<file path="src/rtl/sound_event_scheduler.sv">
// Sound event scheduler.
// Latches game events (kill, hit, shot, move) as pending requests and plays
// them one at a time by priority kill > hit > shot > move. Each sound plays
// for a per-class number of 1 ms ticks, followed by a silent gap. A strictly
// higher-priority request aborts the sound that is playing. The gap cannot
// be aborted.
//
// Ports:
//   clk        system clock, rising edge
//   reset      synchronous, active-high
//   ev_kill    enemy-destroyed event level (rising edge counts)
//   ev_hit     player-hit event level
//   ev_shot    player-fire event level
//   ev_move    player-move event level
//   snd_code   sound being launched or played: kill=3 hit=2 shot=1 move=0
//   snd_start  one-cycle pulse when a sound is launched
//   snd_active high while a sound is playing
//   pending    latched requests {kill,hit,shot,move}
//   merge_cnt  saturating count of requests merged into a pending one
module sound_event_scheduler #(
    parameter int TICK_DIV = 100000,
    parameter int DUR_KILL = 200,
    parameter int DUR_HIT  = 300,
    parameter int DUR_SHOT = 80,
    parameter int DUR_MOVE = 30,
    parameter int GAP      = 10
) (
    input  logic       clk,
    input  logic       reset,
    input  logic       ev_kill,
    input  logic       ev_hit,
    input  logic       ev_shot,
    input  logic       ev_move,
    output logic [1:0] snd_code,
    output logic       snd_start,
    output logic       snd_active,
    output logic [3:0] pending,
    output logic [7:0] merge_cnt
);

    localparam int MAX_A   = (DUR_KILL > DUR_HIT)  ? DUR_KILL : DUR_HIT;
    localparam int MAX_B   = (DUR_SHOT > DUR_MOVE) ? DUR_SHOT : DUR_MOVE;
    localparam int MAX_C   = (MAX_A > MAX_B) ? MAX_A : MAX_B;
    localparam int MAX_DUR = (MAX_C > GAP) ? MAX_C : GAP;
    localparam int PW      = (TICK_DIV > 1) ? $clog2(TICK_DIV) : 1;
    localparam int DW      = (MAX_DUR > 1) ? $clog2(MAX_DUR + 1) : 1;

    localparam logic [PW-1:0] PRESC_LAST = PW'(TICK_DIV - 1);
    localparam logic [DW-1:0] GAP_LAST   = DW'(GAP - 1);

    typedef enum logic [1:0] {S_IDLE, S_START, S_PLAY, S_GAP} state_t;

    state_t        state;
    logic [3:0]    ev_now, ev_q, edge_v;
    logic [3:0]    clr, merge_hits;
    logic [1:0]    hi_code, cur;
    logic          take, tick_done;
    logic [PW-1:0] presc;
    logic [DW-1:0] tick_cnt, dur_len;
    logic [8:0]    merge_sum;
    logic [7:0]    merge_next;

    // Bit index of pending equals the class code.
    assign ev_now = {ev_kill, ev_hit, ev_shot, ev_move};
    assign edge_v = ev_now & ~ev_q;

    function automatic logic [DW-1:0] dur_of(input logic [1:0] c);
        case (c)
            2'd3:    return DW'(DUR_KILL);
            2'd2:    return DW'(DUR_HIT);
            2'd1:    return DW'(DUR_SHOT);
            default: return DW'(DUR_MOVE);
        endcase
    endfunction

    // Ascending scan: the last set bit is the highest priority.
    always_comb begin
        hi_code = 2'd0;
        for (int i = 0; i < 4; i++)
            if (pending[i]) hi_code = 2'(i);
    end

    assign take = (|pending) &&
                  ((state == S_IDLE) || (state == S_PLAY && hi_code > cur));
    assign clr  = take ? (4'b0001 << hi_code) : 4'b0000;

    // A request whose bit is being consumed this cycle is a fresh request,
    // not a duplicate, so it re-arms the bit without counting as a merge.
    assign merge_hits = edge_v & pending & ~clr;
    assign merge_sum  = {1'b0, merge_cnt} + 9'($countones(merge_hits));
    assign merge_next = merge_sum[8] ? 8'hFF : merge_sum[7:0];

    assign tick_done = (presc == PRESC_LAST);

    always_ff @(posedge clk) begin
        if (reset) begin
            state      <= S_IDLE;
            snd_code   <= 2'd0;
            snd_start  <= 1'b0;
            snd_active <= 1'b0;
            pending    <= 4'd0;
            merge_cnt  <= 8'd0;
            presc      <= '0;
            tick_cnt   <= '0;
            dur_len    <= '0;
            cur        <= 2'd0;
            // Track the inputs so a level held across release is not an edge.
            ev_q       <= ev_now;
        end else begin
            ev_q      <= ev_now;
            pending   <= (pending & ~clr) | edge_v;
            merge_cnt <= merge_next;
            snd_start <= 1'b0;
            case (state)
                S_IDLE: begin
                    if (take) begin
                        cur       <= hi_code;
                        dur_len   <= dur_of(hi_code);
                        snd_code  <= hi_code;
                        snd_start <= 1'b1;
                        state     <= S_START;
                    end
                end
                S_START: begin
                    presc      <= '0;
                    tick_cnt   <= '0;
                    snd_active <= 1'b1;
                    state      <= S_PLAY;
                end
                S_PLAY: begin
                    if (take) begin
                        // Aborted sound is dropped, not requeued.
                        cur        <= hi_code;
                        dur_len    <= dur_of(hi_code);
                        snd_code   <= hi_code;
                        snd_start  <= 1'b1;
                        snd_active <= 1'b0;
                        state      <= S_START;
                    end else if (tick_done) begin
                        presc <= '0;
                        if (tick_cnt == dur_len - DW'(1)) begin
                            tick_cnt   <= '0;
                            snd_active <= 1'b0;
                            snd_code   <= 2'd0;
                            state      <= (GAP > 0) ? S_GAP : S_IDLE;
                        end else begin
                            tick_cnt <= tick_cnt + DW'(1);
                        end
                    end else begin
                        presc <= presc + PW'(1);
                    end
                end
                S_GAP: begin
                    if (tick_done) begin
                        presc <= '0;
                        if (tick_cnt == GAP_LAST) begin
                            tick_cnt <= '0;
                            state    <= S_IDLE;
                        end else begin
                            tick_cnt <= tick_cnt + DW'(1);
                        end
                    end else begin
                        presc <= presc + PW'(1);
                    end
                end
                default: state <= S_IDLE;
            endcase
        end
    end

endmodule
</file>
<file path="config.mk">
export PLATFORM = asap7
export DESIGN_NAME = sound_event_scheduler
export DESIGN_NICKNAME = d
export VERILOG_FILES = /design/src/rtl/sound_event_scheduler.sv
export SDC_FILE = /design/constraint.sdc
export NUM_CORES = 1
export LEC_CHECK = 0
export BUFFER_PORTS_ARGS = -buffer_cell BUFx2_ASAP7_75t_R
export CAP_MARGIN = 5
export CORE_ASPECT_RATIO = 2
export CORE_MARGIN = 2
export CORE_UTILIZATION = 35
export CORNER = BC
export CTS_CLUSTER_SIZE = 12
export DETAILED_ROUTE_END_ITERATION = 8
export HOLD_SLACK_MARGIN = 12.0
export PLACE_DENSITY = 0.6
export SLEW_MARGIN = 15
export SYNTH_ARGS = -nofsm -noshare
export SYNTH_HDL_FRONTEND = slang
export SYNTH_SLANG_ARGS = --single-unit
</file>
<file path="constraint.sdc">
# times in ps, capacitances in fF
create_clock -name clk -period 520 [get_ports clk]
set_clock_uncertainty 15 [all_clocks]
set_input_delay 0 -clock clk [delete_from_list [all_inputs] [get_ports clk]]
set_output_delay 0 -clock clk [all_outputs]
set_load 0.5 [all_outputs]
</file>
; ---- After elaboration in Yosys (flattened, before gate mapping)
; Cells that the tools add are included.
[word_totals]
regBits = 59
in_bits = 6
output_inout_bits = 16
word_cells = 92
[op_classes]
add_sub_neg = 7
n_lt_le_gt_ge = 1
n_eq_ne = 16
n_shift = 1
mux = 32
bitwise_logic = 8
reduce_logical = 16
[op_table]
columns = cell, n
row1 = 9-bit case mux with 3 select lines, 2
row2 = 17-bit case mux with 3 select lines, 1
row3 = 9-bit two-way mux, 5
row4 = 17-bit two-way mux, 2
row5 = 2-bit two-way mux, 12
row6 = 17-bit by 1-bit adder with 17-bit output (second input constant), 1
row7 = 17-bit equality test (second input constant), 1
row8 = 4-bit bitwise AND, 4
row9 = 2-bit != test (second input constant), 5
row10 = 8-bit by 3-bit adder with 9-bit output, 1
row11 = 9-bit by 1-bit adder with 9-bit output (second input constant), 1
row12 = 9-bit by 4-bit equality test with 1-bit output (second input constant), 1
row13 = 9-bit equality test, 1
row14 = 9-bit by 1-bit subtractor with 9-bit output (second input constant), 1
row15 = 2-bit equality test (second input constant), 4
row16 = 8-bit two-way mux, 1
row17 = 4-bit inverter, 2
row18 = 2-bit case mux with 4 select lines, 1
row19 = 4-bit AND reduction, 2
row20 = 1-bit two-way mux, 5
row21 = 5-bit AND reduction, 1
row22 = 1-bit by 1-bit adder with 2-bit output, 2
row23 = 2-bit by 1-bit equality test with 1-bit output (second input constant), 2
row24 = 4-bit two-way mux, 1
row25 = other kinds (18), 22

; ---- Longest topological paths before layout
; Gate-level depths: netlist of run 1.
[logic_depth]
ltp_word = 14
mapped_depth = 16
mapped_depth_nobuf = 14

; ---- Worst setup path before layout of run 1
; No wires, ideal clock.
[synth_path]
kind = flip-flop to flip-flop
startpoint = register state[1]
endpoint = register merge_cnt[0]
setup_time_ps = 13.9
arrival_ps = 374.2
required_ps = 491.1
path_slack_ps = 117.0
stages_incl_launch_ff = 17
path_buffers = 2
period_less_slack_ps = 403.0
path_cell_list = DFFHQNx1 INVx1 OA21x2 OAI22x1 BUFx2 AO21x1 OR2x2 FAx1 INVx1 FAx1 INVx1 MAJx2 OR3x1 OR2x2 OR4x1 BUFx2 AOI21x1
[synth_via]
elab_chain_cells = 11
elab_cells_between_ends = 13
classes_between = 4 x add/sub / 1 x eq/ne / 2 x mux / 2 x bitwise / 4 x reduce/logical
[synth_lines]
columns = item, line_no
row1 = start: declaration, 53  ; state_t state;
row2 = start signal: assignment, 145  ; state <= (GAP > 0) ? S_GAP : S_IDLE;
row3 = 2-bit equality test, 84  ; ((state == S_IDLE) || (state == S_PLAY && hi_code > cur));
row4 = 1-bit logical AND, 84
row5 = 1-bit logical OR *, 84
row6 = 1-bit logical AND *, 83  ; assign take = (|pending) &&
row7 = 4-bit two-way mux *, 85  ; assign clr = take ? (4'b0001 << hi_code) : 4'b0000;
row8 = 4-bit inverter *, 89  ; assign merge_hits = edge_v & pending & ~clr;
row9 = 4-bit bitwise AND *, 89
row10 = 1-bit by 1-bit adder with 2-bit output (not written as such), 90  ; assign merge_sum = {1'b0, merge_cnt} + 9'($countones(merge_hits));
row11 = 2-bit by 2-bit adder with 3-bit output (not written as such) *, 90
row12 = 8-bit by 3-bit adder with 9-bit output *, 90
row13 = 8-bit two-way mux *, 91  ; assign merge_next = merge_sum[8] ? 8'hFF : merge_sum[7:0];
row14 = end signal: assignment, 112  ; merge_cnt <= merge_next;
row15 = end: declaration, 38  ; output logic [7:0] merge_cnt
; Mark *: on every way between the ends. The rest lies on a longest branch, timed or not.
; A chain may end at the register's enable or synchronous reset.

; ---- Worst setup path after layout of run 1
[layout_path]
startpoint = register state[1]
endpoint = register merge_cnt[1]
; Same word-level chain as after synthesis.

==> out/summary.txt, run 1 <==
status - completed
Ys Warns - 1
Seq. cell area - 16.3 sq um
flop2flop setup slack - 124 ps
Post-synth ARST share - 0%
DRC marker count from the first detailed-route iteration - 61
WP data arrival - 416 ps
Final setup violation count - 0
core footprint - 120 sq um
H-tree depth - 2
Mean Syn Cell Area - 0.130 sq um
RSZ-0062 raised after global routing - false
DR DRC count - 0
Power Dens Cells - 7010 nW/um^2
Switching Fraction - 31.6%
end point of the critical path - merge_cnt[1]
Worst Setup Start Kind - register
CTS sink count - 56
crit end category - register
slew margin rel. - 77.6%
TNS Setup - 0 ps
total grt overflow - 0
Reg2Reg Capture Point - merge_cnt[1]
maximum fanout along the worst path - 7
diodes inserted - 0
TritonCTS buffer count - 5
critical path class - register to register
Initial Utilization - 36.0%
crit path time final - 396 ps
P_int - 0.242 mW
ANT nets after route - 0
clk slew on worst S/H paths - 26 ps
post-route cell area - 50.4 sq um
WL per Instance - 1.72 microns
Total GRT Usage - 4.55%
Layout Nets - 392
number of global-route vias before repair - 2914
footprint of the multi-input gates - 23.8 sq um
Comb power frac - 23.1%
CTS root buf - BUFx4
layout cell share with drive strength beyond 1 - 39.1%
Post-CTS Setup Inserts - 0
Die Y - 19.7 microns
commonest non-fill, non-tap cell in the layout - BUFx2
site row count - 57
final design utilization - 42.1%
routed wire length - 855 microns
clock share of power - 25.5%
crit path from - state[1]
Avg Vias per Cell - 5.94
Seq pwr share - 51.4%
Mapped Cells - 331
register area share after synthesis - 37.9%
Placed Area - 46.9 sq um
area added between synthesis and finish - 17.0%
DIE AREA - 233 sq um
Crit Reg-Reg Startpoint - state[1]
Clock Latency Late Sink - 47 ps
first-pass detailed-route iteration total - 2
r2r worst-path depth - 14
fillcell total - 607
Final Hold Fails - 0
dpl ws - 129 ps
IO Port Bufs - 21
IO Pins - 22
DPL Wire Length - 646 microns
P_sw - 0.112 mW
synthesized area - 43.1 sq um
synthesized flop and latch total - 56
library cells used by synthesis - 35
maximum root-to-sink buffer count - 2
Least-Margin Pin Slew - 71.6 ps
global-route wire length before repair - 1.37 mm
gpl congestion - 0.556
Max-cap violations - 0
HP Class - input port to register
Setup WS post-layout - 124 ps
Worst IR Drop VDD - 0.00165 V
Primary FF master, synth - DFFHQNx1
Synth Net Count - 340
worst hold margin - 17.5 ps
Final Slew Violations - 0
Die Span X - 11.8 microns
fin crit share - 76.1%
fmax - 2.53 GHz
maximum number of pins on one net before global-route repair - 33
CTS tree - done
commonest cells after routing, fill and taps aside - BUFx2, DFFHQNx1, INVx1
Pleak - 30.4 nW
Vias - 2958
CP required - 540 ps
worst min-delay path by stage:
stage                    end  depth (start not counted)    start
finish              presc[1]                          6    reset
global route        presc[1]                          6    reset
CTS                 presc[1]                          6    reset
detailed placement   ev_q[2]                          1   ev_hit
global placement     ev_q[1]                          1  ev_shot
floorplan            ev_q[0]                          0  ev_move
critical path, stage by stage (launching register included):
cell and delay [ps]:
DFFHQNx1 52, INVx1 26, OA21x2 21, OAI22x1 13, AO21x1 23, OR2x2 20, FAx1 26, INVx1 14
FAx1 19, INVx1 15, MAJx2 24, OR3x1 27, OR2x2 22, OR4x1 50, AOI21x1 15
registers in the layout, summed over array words and instances, names as in the netlist:
| name | cells |
|---|---|
| dur_len | 6 |
| presc | 17 |
| ev_q | 4 |
| state | 2 |
| snd_start | 1 |
| merge_cnt | 8 |
| pending | 4 |
| snd_code | 2 |
| snd_active | 1 |
| cur | 2 |
| tick_cnt | 9 |
repair_timing:
| item | 4_1_cts | 5_1_grt |
|---|---|---|
| endpoints found under the setup margin | 0 | 0 |
| hold buffers | 36 | 0 |
| gates resized for setup | 0 | 0 |
| endpoints found under the hold margin | 25 | 0 |
cells in the mapped netlist (7+ instances only):
master    number  area, sq um
OR5x1          8        0.933
OR3x1         13         1.14
OR2x2         15         1.31
AO21x1        13         1.14
NAND2x1       22         1.92
NOR2x1         7        0.612
OAI21x1       10         1.17
INVx1         42         1.84
AND3x1        21         1.84
OA21x2        18         1.84
AOI21x1       16         1.87
BUFx2         11        0.802
OA211x2       17         1.98
XNOR2x2       10         1.60
AND2x2        11        0.962
DFFHQNx1      56         16.3
XOR2x2         7         1.12
layer usage:
metal | track usage (%) | wire length, microns | vias to the layer above
M7 | 0.144 | 3 | -
M2 | 7.45 | 264 | 1588
M1 | - | - | 1236
M4 | 0.957 | 38 | 28
M6 | 0.0269 | 0 | 2
M3 | 11.3 | 509 | 102
M5 | 1.73 | 39 | 2
kinds of logic after synthesis:
kind of cell / after synthesis / share of synthesized area, %
AND/OR/NAND/NOR: 115 / 24.9
AO/OA/AOI/OAI: 82 / 21.5
flip-flops: 56 / 37.9
buffers and inverters: 55 / 6.80
XOR/XNOR: 19 / 7.14
adder cells (fa/ha/maj): 4 / 1.73
power groups by stage:
stage	registers, mW	clock network (mW)	logic (mW)
after floorplan	0.186	0	0.0681
after global placement	0.188	0	0.0753
after detailed placement	0.188	0	0.0756
after CTS	0.182	0.0916	0.0817
after global routing	0.182	0.0947	0.0853
final	0.182	0.0900	0.0816
cell type report:
cell class / instances / share of cell area [%]
Inverter: 42 / 3.65
Timing Repair Buffer: 58 / 8.42
Multi-Input combinational cell: 220 / 47.3
Tap cell: 114 / 6.60
Sequential cell: 56 / 32.4
Clock buffer: 5 / 1.01
Clock inverter: 3 / 0.666
per-stage QoR:
stage	power (mW)	instances
after floorplan	0.254	331
after global placement	0.263	454
after detailed placement	0.264	454
after CTS	0.355	498
after global routing	0.362	498
final	0.353	498
(Power assumes the default switching activity.)
==> run 2, diff against run 1 <==
- PLACE_DENSITY: 0.6 -> 0.62
- clock period: 520 -> 345 ps (I/O delays scaled with it)
==> run 2 against run 1 <==
Compared with the run above: the flow now finishes with violations (setup timing); maximum frequency grew 14%; wire length is 6.7% higher; final cell count increased by 8.2%; register-to-register slack lost 130 ps; clock power grew 50%; critical endpoint is now merge_cnt[5]; largest power group unchanged.
==> out/summary.txt, run 2 (synthesis results as in run 1) <==
maximum number of pins on one net before global-route repair - 33 (unchanged)
core footprint - 120 sq um (unchanged)
routed wl M3 - 566 microns (+11%)
cell mode on critical path - INVx1
dpl ws - 0.930 ps (-128 ps)
Setup WS post-layout - -1.07 ps (-125 ps)
maximum root-to-sink buffer count - 2 (unchanged)
TritonCTS buffer count - 5 (unchanged)
Placed Area - 48.1 sq um (+2.5%)
crit path time final - 346 ps (-49.8 ps)
maximum fanout along the worst path - 7 (unchanged)
Die Y - 19.7 microns (unchanged)
first-pass detailed-route iteration total - 3 (+1)
DIE AREA - 233 sq um (unchanged)
Reg2Reg Capture Point - merge_cnt[5]
DR DRC count - 0 (unchanged)
IO Pins - 22 (unchanged)
number of global-route vias before repair - 3278 (+12%)
CTS root buf - BUFx4
largest reg by FF count - presc
routed wire length - 912 microns (+6.7%)
gpl congestion - 0.560 (+0.72%)
Initial Utilization - 36.0% (unchanged)
HP Class - input port to register
Die Span X - 11.8 microns (unchanged)
Clock Latency Late Sink - 47 ps (about the same)
Power Dens Cells - 10300 nW/um^2 (+46%)
commonest cells after routing, fill and taps aside - BUFx2, DFFHQNx1, INVx1
Pleak - 33.9 nW (+12%)
Final Hold Fails - 0 (unchanged)
Layout Nets - 433 (+10%)
fmax - 2.89 GHz (+14%)
end point of the critical path - merge_cnt[5]
Least-Margin Pin Slew - 68.3 ps (-3.34 ps)
critical path depth - 15 (+1)
ANT nets after route - 0 (unchanged)
flop2flop setup slack - -1 ps (-125 ps)
total grt overflow - 0 (unchanged)
CTS sink count - 56 (unchanged)
commonest non-fill, non-tap cell in the layout - BUFx2
worst hold margin - 16.8 ps (-0.709 ps)
layout cell share with drive strength beyond 1 - 45.6% (+6.6 points)
site row count - 57 (unchanged)
slew margin rel. - 78.7% (+1.0 points)
diodes inserted - 0 (unchanged)
clk slew on worst S/H paths - 26 ps (about the same)
status - complete, but fails checks
post-route cell area - 54.0 sq um (+7.1%)
CP Cell Sequence - INVx1 -> OA21x2 -> OAI22x1 -> AO21x1 -> OR2x2 -> FAx1 -> INVx1 -> FAx1 -> INVx1 -> MAJx2 -> OR3x1 -> OR2x2 -> OR4x1 -> BUFx6f -> AOI21x1
DRC marker count from the first detailed-route iteration - 68 (+11%)
Buf/Inv on CP - 4 (+1)
IO Port Bufs - 21 (unchanged)
global-route wire length before repair - 1.49 mm (+8.9%)
Max-cap violations - 0 (unchanged)
fin crit share - 100% (+24 points)
RSZ-0062 raised after global routing - true
Largest regs - presc: 17 flops, tick_cnt: 9 flops, merge_cnt: 8 flops
Worst Setup Start Kind - register
Total GRT Usage - 4.96% (+0.41 points)
max reg flops - 17 (unchanged)
crit path from - cur[0]
Worst path top cell family by delay - simple AND/OR/NAND/NOR gates
violated checks - setup timing
Final setup violation count - 7 (+7)
crit end category - register
Crit Reg-Reg Startpoint - cur[0]
total power - 0.553 mW (+57%)
area added between synthesis and finish - 25.3%
DPL Wire Length - 665 microns (+3.0%)
final design utilization - 45.1% (+3.0 points)
routed wl M4 - 31 microns (-18%)
Crit path largest cell delay - 46 ps (-6 ps)
CP required - 366 ps (-174 ps)
M2 wire length - 278 microns (+5.3%)
WP data arrival - 367 ps (-49 ps)
Worst IR Drop VDD - 0.00265 V (+60%)
critical path class - register to register
H-tree depth - 2 (unchanged)
slowest stage cell, crit path - DFFHQNx1
Vias - 3176 (+7.4%)
Final Slew Violations - 0 (unchanged)
r2r worst-path depth - 15 (+1)
Avg Vias per Cell - 5.89 (-0.80%)
CTS tree - done
WL per Instance - 1.69 microns (-1.4%)
Top Metal Used - M5
[run 2: worst min-delay path by stage]
stage,start,end,slack (ps),depth (start not counted)
global placement,ev_hit,ev_q[2],-12,1
CTS,reset,tick_cnt[8],15,6
floorplan,ev_move,ev_q[0],-24,0
finish,reset,tick_cnt[8],17,6
detailed placement,ev_hit,ev_q[2],-12,1
global route,reset,tick_cnt[8],19,6
[run 2: area by class of cell]
type / instances / area [sq um]
clock inverters: 3 / 0.539
well taps: 114 / 3.32
repair buffers: 99 / 7.57
clock buffers: 5 / 0.510
inverters: 42 / 1.88
multi-input cells: 220 / 23.8
flip-flops and latches: 56 / 16.3
fillers: 643 / 65.7
[run 2: power by group]
| part | internal [mW] | leakage [nW] | switching, mW | total [mW] |
|---|---|---|---|---|
| registers | 0.260 | 9.18 | 0.0118 | 0.271 |
| logic | 0.0768 | 24.1 | 0.0699 | 0.147 |
| clock network | 0.0436 | 0.643 | 0.0917 | 0.135 |
| total | 0.380 | 33.9 | 0.173 | 0.553 |
[run 2: through the flow]
stage,cells,setup TNS (ps)
floorplan,331,-234
global placement,466,0
detailed placement,466,0
CTS,537,-8.68
global route,539,-88.2
finish,539,-4.73
[run 2: worst register-to-register path: cells and delay by family, from the launching register on]
kind                     cells  stage delay, ps
AND/OR/NAND/NOR              4              86
AO/OA/AOI/OAI                4              65
adder cells (fa/ha/maj)      3              68
flip-flops                   1              46
buffers and inverters        4              56
[run 2: layer usage]
layer  up-vias  GRT usage, %
M1        1318             -
M2        1736          7.67
M3          95          12.8
M4          27         0.905
M5           0          2.06
M6           0             0
M7           -             0
[run 2: repair_timing]
item,4_1_cts,5_1_grt
hold endpoints to repair,25,0
setup endpoints to repair,7,8
hold buffers,60,0
gates cloned,0,0
setup buffers,3,2
pin swaps,9,12
gates resized for setup,1,0
